File: config.mk
export PLATFORM = ihp-sg13g2
export DESIGN_NAME = instr_sequencer_decoder
export DESIGN_NICKNAME = d
export VERILOG_FILES = /design/src/rtl/instr_sequencer_decoder.sv
export SDC_FILE = /design/constraint.sdc
export NUM_CORES = 1
export LEC_CHECK = 0
export ABC_AREA = 1
export BUFFER_PORTS_ARGS = -buffer_cell sg13g2_buf_4
export CORE_MARGIN = 24
export CORE_UTILIZATION = 43
export CTS_BUF_LIST = sg13g2_buf_4 sg13g2_buf_8
export CTS_CLUSTER_DIAMETER = 80
export DETAILED_ROUTE_END_ITERATION = 12
export HOLD_SLACK_MARGIN = 0.12
export PLACE_DENSITY = 0.75
export SLEW_MARGIN = 20
export SYNTH_ARGS = -nofsm -noshare
export SYNTH_HDL_FRONTEND = slang
export SYNTH_SLANG_ARGS = --single-unit
File: constraint.sdc
create_clock -name clk -period 0.9 [get_ports clk]
set_clock_uncertainty 0.1 [all_clocks]
set_input_delay 0.18 -clock clk [delete_from_list [all_inputs] [get_ports clk]]
set_output_delay 0.18 -clock clk [all_outputs]
set_load 0.02 [all_outputs]
File: src/rtl/instr_sequencer_decoder.sv
// Instruction sequencer/decoder: latches one 16-bit instruction through a
// valid/ready handshake. It then walks the register-file/ALU datapath through
// operand reads, execute and write-back. The register numbers and enables for
// each step are generated here. Illegal encodings are flagged.
module instr_sequencer_decoder #(
  parameter int DATA_W       = 16,
  parameter bit STALL_EN     = 1'b1,
  parameter bit ILLEGAL_HALT = 1'b0
) (
  input  logic              clk,
  input  logic              reset,
  input  logic              in_valid,
  output logic              in_ready,
  input  logic [15:0]       instr,
  input  logic              step_ready,
  output logic [2:0]        opcode,
  output logic [1:0]        op,
  output logic [1:0]        ALUop,
  output logic [1:0]        shift,
  output logic [DATA_W-1:0] sximm5,
  output logic [DATA_W-1:0] sximm8,
  output logic [2:0]        readnum,
  output logic [2:0]        writenum,
  output logic              rd_en,
  output logic              rd_port,
  output logic              asel_zero,
  output logic              exec_en,
  output logic              status_en,
  output logic              wr_en,
  output logic              wr_src,
  output logic              done,
  output logic              illegal
);

  typedef enum logic [2:0] {
    IDLE = 3'd0,
    RD_A = 3'd1,
    RD_B = 3'd2,
    EXEC = 3'd3,
    WR   = 3'd4,
    DONE = 3'd5,
    ERR  = 3'd6
  } state_t;

  state_t      state_reg;
  state_t      state_next;
  logic [15:0] ir_reg;

  logic advance;
  logic is_movimm;
  logic is_movreg;
  logic is_cmp;
  logic is_mvn;

  // The first step depends on the {opcode, op} of the incoming instruction.
  // Any encoding that is not listed goes straight to ERR.
  function automatic state_t first_step(input logic [4:0] opc_op);
    case (opc_op)
      5'b110_10: first_step = WR;    // MOV Rn,#imm8
      5'b110_00: first_step = RD_B;  // MOV Rd,Rm{,sh}
      5'b101_00: first_step = RD_A;  // ADD
      5'b101_10: first_step = RD_A;  // AND
      5'b101_01: first_step = RD_A;  // CMP
      5'b101_11: first_step = RD_B;  // MVN
      default:   first_step = ERR;
    endcase
  endfunction

  // State and instruction register. The IR loads only when an instruction is
  // accepted in IDLE.
  always_ff @(posedge clk or negedge reset) begin
    if (!reset) begin
      state_reg <= IDLE;
      ir_reg    <= 16'h0000;
    end else begin
      state_reg <= state_next;
      if (state_reg == IDLE && in_valid)
        ir_reg <= instr;
    end
  end

  // Field decode from the latched IR.
  assign opcode    = ir_reg[15:13];
  assign op        = ir_reg[12:11];
  assign ALUop     = ir_reg[12:11];
  assign sximm5    = {{(DATA_W-5){ir_reg[4]}}, ir_reg[4:0]};
  assign sximm8    = {{(DATA_W-8){ir_reg[7]}}, ir_reg[7:0]};
  assign is_movimm = (ir_reg[15:11] == 5'b110_10);
  assign is_movreg = (ir_reg[15:11] == 5'b110_00);
  assign is_cmp    = (ir_reg[15:11] == 5'b101_01);
  assign is_mvn    = (ir_reg[15:11] == 5'b101_11);
  // Only ALU instructions and MOV-reg use the shifter field. In MOV-imm those
  // bits belong to imm8.
  assign shift     = (ir_reg[15:13] == 3'b101 || is_movreg) ? ir_reg[4:3] : 2'b00;
  // Without stall support, every datapath step lasts one cycle.
  assign advance   = (STALL_EN == 1'b0) || step_ready;

  // Next-state and per-step datapath controls, driven from the state register and IR.
  always_comb begin
    state_next = state_reg;
    in_ready   = 1'b0;
    readnum    = 3'd0;
    writenum   = 3'd0;
    rd_en      = 1'b0;
    rd_port    = 1'b0;
    asel_zero  = 1'b0;
    exec_en    = 1'b0;
    status_en  = 1'b0;
    wr_en      = 1'b0;
    wr_src     = 1'b0;
    done       = 1'b0;
    illegal    = 1'b0;
    case (state_reg)
      IDLE: begin
        in_ready = 1'b1;
        if (in_valid)
          state_next = first_step(instr[15:11]);
      end
      RD_A: begin
        rd_en   = 1'b1;
        rd_port = 1'b0;
        readnum = ir_reg[10:8];
        if (advance)
          state_next = RD_B;
      end
      RD_B: begin
        rd_en   = 1'b1;
        rd_port = 1'b1;
        readnum = ir_reg[2:0];
        if (advance)
          state_next = EXEC;
      end
      EXEC: begin
        exec_en   = 1'b1;
        status_en = is_cmp;
        asel_zero = is_movreg || is_mvn;
        if (advance)
          state_next = is_cmp ? DONE : WR;
      end
      WR: begin
        wr_en    = 1'b1;
        wr_src   = is_movimm;
        writenum = is_movimm ? ir_reg[10:8] : ir_reg[7:5];
        if (advance)
          state_next = DONE;
      end
      DONE: begin
        done       = 1'b1;
        state_next = IDLE;
      end
      ERR: begin
        illegal = 1'b1;
        if (ILLEGAL_HALT == 1'b0)
          state_next = IDLE;
      end
      default: state_next = IDLE;
    endcase
  end

endmodule

==> parameters.txt, run 1 <==
Parameter                              Value

Placed design
  Port Buffers    76
  Cell total after placement    245
  Gpl congestion    roughly 0.6
  Half-perimeter wire length after detailed placement    about 5600 µm

Synthesis
  Post-Synthesis Mean Instance Area    roughly 13 µm²
  Syn nets    approximately 190
  Yosys warnings    1
  Seq/Total Area, Yosys    0.416
  Number of distinct library cells after synthesis    19
  Number of cells produced by synthesis    approximately 170
  Netlist Area Pre-Place    between 2000 and 2500 µm²
  Yosys reg bits    19

Floorplanning
  Count of boundary I/O pins    77
  Starting utilization of the core area    0.457
  Die Ht    about 120 µm
  Die width    ~120 µm
  Std cell rows    18

Outcome
  Terminating stage of the flow    5_1_grt
  First Err    [ERROR DPL-0038] Utilization greater than 100%, impossible to legalize
  Result of the run    stopped before the end

Timing
  Last worst endpoint in the global-route repair_timing    writenum[1]
  Kind of the worst endpoint    output port

Clock network
  CTS H-Tree Depth    2
  Num Clock Sinks    19
  Maximum root-to-sink buffer count    2
  CTS Buf Count    5
  Clock Root Buffer    buf_4

Global routing
  Maximum number of pins on one net before global-route repair    9
[cell usage after synthesis]
| library cell | instances | share of area |
|---|---|---|
| dfrbpq_1 | 19 | 0.42 |
| nand2_2 | 4 | 0.019 |
| mux2_1 | 8 | 0.065 |
| o21ai_1 | 7 | 0.028 |
| buf_8 | 2 | 0.021 |
| buf_1 | 39 | 0.13 |
| nor3_1 | 1 | 0.0041 |
| a21oi_1 | 14 | 0.057 |
| inv_1 | 17 | 0.041 |
| nor3_2 | 2 | 0.015 |
| nand4_1 | 2 | 0.0097 |
| nand3_1 | 8 | 0.032 |
| nand2_1 | 23 | 0.075 |
| nor2_1 | 18 | 0.058 |
| and3_1 | 1 | 0.0057 |
| buf_4 | 1 | 0.0065 |
| nor2_2 | 1 | 0.0049 |
| nor2b_1 | 2 | 0.0081 |
| inv_2 | 2 | 0.0065 |
[cells by family after synthesis]
group,after synthesis,share of synthesized area
buffers and inverters,61,0.202
AOI/OAI and AO/OA,21,0.0852
DFF,19,0.416
and+or+nand+nor,62,0.232
muxes,8,0.0649
[timing repair]
action	in CTS
hold buffers	17
setup buffers	24
setup endpoints to repair	57
pin swaps	22
endpoints found under the hold margin	19
resized for setup	79
[through the flow]
step	util	cell area, µm²	setup TNS [ns]	worst slack [ns]
2_1_floorplan	-	2320	-2.25	-0.138
3_3_place_gp	0.694	3400	-2.82	-0.126
3_5_place_dp	0.696	3410	-3.64	-0.195
4_1_cts	0.921	4510	-8.36	-0.339
==> run 2: changes to the inputs <==
- CORE_AREA: default -> 24 24 115 118
- CORE_MARGIN: 24 -> default
- CORE_UTILIZATION: 43 -> default
- CTS_BUF_LIST: sg13g2_buf_4 sg13g2_buf_8 -> default
- CTS_CLUSTER_DIAMETER: 80 -> default
- DIE_AREA: default -> 0 0 139 142
- HOLD_SLACK_MARGIN: 0.12 -> default
- PLACE_DENSITY: 0.75 -> default
- PLACE_DENSITY_LB_ADDON: default -> 0.15
- clock period: 0.9 -> 1.17 ns (I/O delays scaled with it)
==> parameters.txt, run 2 <==
Parameter                              Value

Timing
  Final setup fails    14
  Crit path time final    roughly 1.3 ns
  Max-slew violation count    0
  FMAX    around 770 MHz
  Worst-Margin Slew    roughly 0.24 ns
  Rel. slew slack    0.904
  Crit share post-route    1.10
  Final worst hold slack    0.115 ns
  RSZ-0062 raised after global routing    yes
  Pins over their fanout limit    0
  Fin Setup TNS    -1.05 ns
  Hold violation count in the final report    0
  Setup slack after layout    -0.122 ns

Floorplanning
  Starting utilization of the core area    0.272 (-0.185)
  Area enclosed by the die boundary    19700 µm²
  Std cell rows    24 (+6)
  Tap cell count    0
  Core Region    8230 µm²
  Count of boundary I/O pins    77 (unchanged)
  Die width    139 µm (+16%)
  Die Ht    142 µm (+18%)

Layout
  Number of nets in the layout    roughly 270
  Post-route core utilization    0.441
  P&R area growth vs syn    62.2%
  Diode insertion count for antenna repair    0
  Number of standard cells in the final layout excluding fillers    246
  Proportion of layout cells with a drive suffix above 1    0.528
  Number of inserted filler cells in the final layout    531
  Leading cell types in the layout, fill and taps excluded    buf_4, buf_1, nand2_1
  Flip-flop count of the largest register after layout    16
  Cell area after layout    ~3600 µm²
  Commonest non-fill, non-tap cell in the layout    buf_4

Synthesis
  Ranking of synthesized cells by instance count    buf_1, nand2_1, dfrbpq_1, nor2_1, inv_1
  Dominant cell by count in the synthesized netlist    buf_1
  Fraction of synthesized cell area in xor and xnor cells    0 (unchanged)
  Simple logic cell fraction of the synthesized area    0.232 (unchanged)
  Number of distinct library cells after synthesis    19 (unchanged)
  Share of synthesized area spent on multiplexers    0.0649 (unchanged)
  Dominant cells by area after synthesis    dfrbpq_1, buf_1, nand2_1
  Yosys warnings    1 (unchanged)
  Yosys reg bits    19 (unchanged)
  Netlist Area Pre-Place    2240 µm² (unchanged)
  Seq/Total Area, Yosys    0.416 (unchanged)
  Number of cells produced by synthesis    171 (unchanged)
  Main synth FF type    dfrbpq_1
  Syn nets    191 (unchanged)
  Post-Synthesis Mean Instance Area    13.1 µm² (unchanged)
  Fraction of synthesized cell area taken by the top area cell type    0.416 (unchanged)
  Combinational family with the most area after synthesis    simple AND/OR/NAND/NOR gates
  Compound-Gate Fraction of Synth Area    0.0852 (unchanged)
  Post-synth top area cell    dfrbpq_1

Critical path
  Register-to-register setup slack    approximately 0.050 ns
  Worst setup path endpoint    writenum[0]
  Cell-by-cell trace of the critical path    inv_4, nor3_2, buf_2, o21ai_1, a21oi_1, buf_4
  Critical path arrival    roughly 0.96 ns
  Max FO, Critical Path    5
  R2R Path End    ir_reg[2]$_DFFE_PN0P_
  CP max stage delay    0.21 ns
  Kind of launch point of the worst setup path    register
  Critical Path Sink Type    output port
  Path type of the worst setup path    reg -> out
  Beginning of the critical path    state_reg[2]$_DFFE_PN0P_
  Worst path slowest cell    dfrbpq_2
  Launching point of the worst reg2reg path    state_reg[2]$_DFFE_PN0P_
  Worst Path Required    0.84 ns
  Cells on worst reg2reg path    7

Global routing
  Vias in the first global route    1257
  Maximum number of pins on one net before global-route repair    9
  Aggregate global routing overflow    0
  Initial antenna violation count    0
  Global-route wire length before repair    about 8900 µm
  Overall Global Routing Usage    0.0428

Clock network
  CTS Buf Count    5 (unchanged)
  Num Clock Sinks    19 (unchanged)
  Number of buffers inserted for hold repair after clock tree synthesis    0 (-17)
  TritonCTS clock tree    done
  Clock Root Buffer    buf_4
  CTS H-Tree Depth    2 (unchanged)
  Maximum root-to-sink buffer count    2 (unchanged)
  Clock transition at path regs    approximately 0.050 ns
  Later-pin clock latency in the skew report    0.19 ns

Placed design
  Worst setup timing slack at the placement stage    0.0261 ns (+0.222 ns)
  Instance area at placement    3140 µm² (-7.8%)
  Gpl congestion    0.564 (-8.0%)
  Cell total after placement    223 (-9.0%)
  Half-perimeter wire length after detailed placement    5270 µm (-5.1%)
  Port Buffers    76 (unchanged)

Power and ir drop
  Overall Power    4.70 mW
  Worst voltage drop across the vdd grid    4.69 mV
  Pleak    317 nW
  Pwr dens    roughly 1300 nW/µm²

Detailed routing
  Total length of routed wires    approximately 6400 µm
  Via count of the routed design    ~1.2k
  Post-DRT Antenna Nets    0
  Number of vias per cell    between 4 and 5
  DRC viols    0
  Iteration-0 DRC Markers    48
  Routed length per instance    25.9 µm
  Number of detailed-routing iterations run before antenna repair    4

Outcome
  Violations in the final reports    setup timing
  Result of the run    finished, violations left

Hold path
  Type of the most critical hold path    in -> reg

Flow run
  MaxCap Viol Count    0
run 2: logic make-up (layout without fill, tap and decap cells):
logic type / after synthesis / in the layout
compound gates: 21 / 21
buf+inv: 61 / 136
flops: 19 / 19
mux: 8 / 8
simple gates: 62 / 62
run 2: worst min path at each step:
stage / slack, ns / cells after the start / endpoint / start
3_5_place_dp: 0.21 / 2 / ir_reg[5]$_DFFE_PN0P_ / ir_reg[5]$_DFFE_PN0P_
6_report: 0.12 / 3 / ir_reg[8]$_DFFE_PN0P_ / instr[8]
4_1_cts: 0.11 / 3 / ir_reg[8]$_DFFE_PN0P_ / instr[8]
3_3_place_gp: 0.20 / 2 / ir_reg[5]$_DFFE_PN0P_ / ir_reg[5]$_DFFE_PN0P_
2_1_floorplan: 0.18 / 2 / ir_reg[5]$_DFFE_PN0P_ / ir_reg[5]$_DFFE_PN0P_
5_1_grt: 0.11 / 3 / ir_reg[3]$_DFFE_PN0P_ / instr[3]
run 2: cell type report:
cell class	instances	area, µm²	area share
Multi-Input combinational cell	91	920	0.254
Clock inverter	1	5.44	0.00150
Sequential cell	19	940	0.259
Timing Repair Buffer	111	1570	0.433
Inverter	19	118	0.0325
Clock buffer	5	72.6	0.0200
run 2: where the power goes:
group	switching (mW)	total, mW	internal [mW]
Sequential	0.185	1.51	1.32
Combinational	1.39	2.89	1.50
Clock	0.146	0.305	0.160
run 2: repair_timing:
item	CTS	global route
resized for setup	12	41
setup endpoints to repair	15	28
pin swaps	8	9
setup buffers	13	11
run 2: layer usage:
layer   routed length, µm  vias to the layer above  global-route usage
Metal3               3010                       12              0.0765
Metal4                 43                        0                   0
Metal1                  -                      668                   -
Metal2               3320                      527              0.0968
Metal5                  0                        -                   0
run 2: worst max-delay path, delay by kind of cell, from the launching register on:
kind            cells  cell delay, ns
buf+inv             3            0.30
flops               1            0.21
simple gates        1            0.12
compound gates      2            0.13
Note: power is estimated with default switching activity, not from simulation.
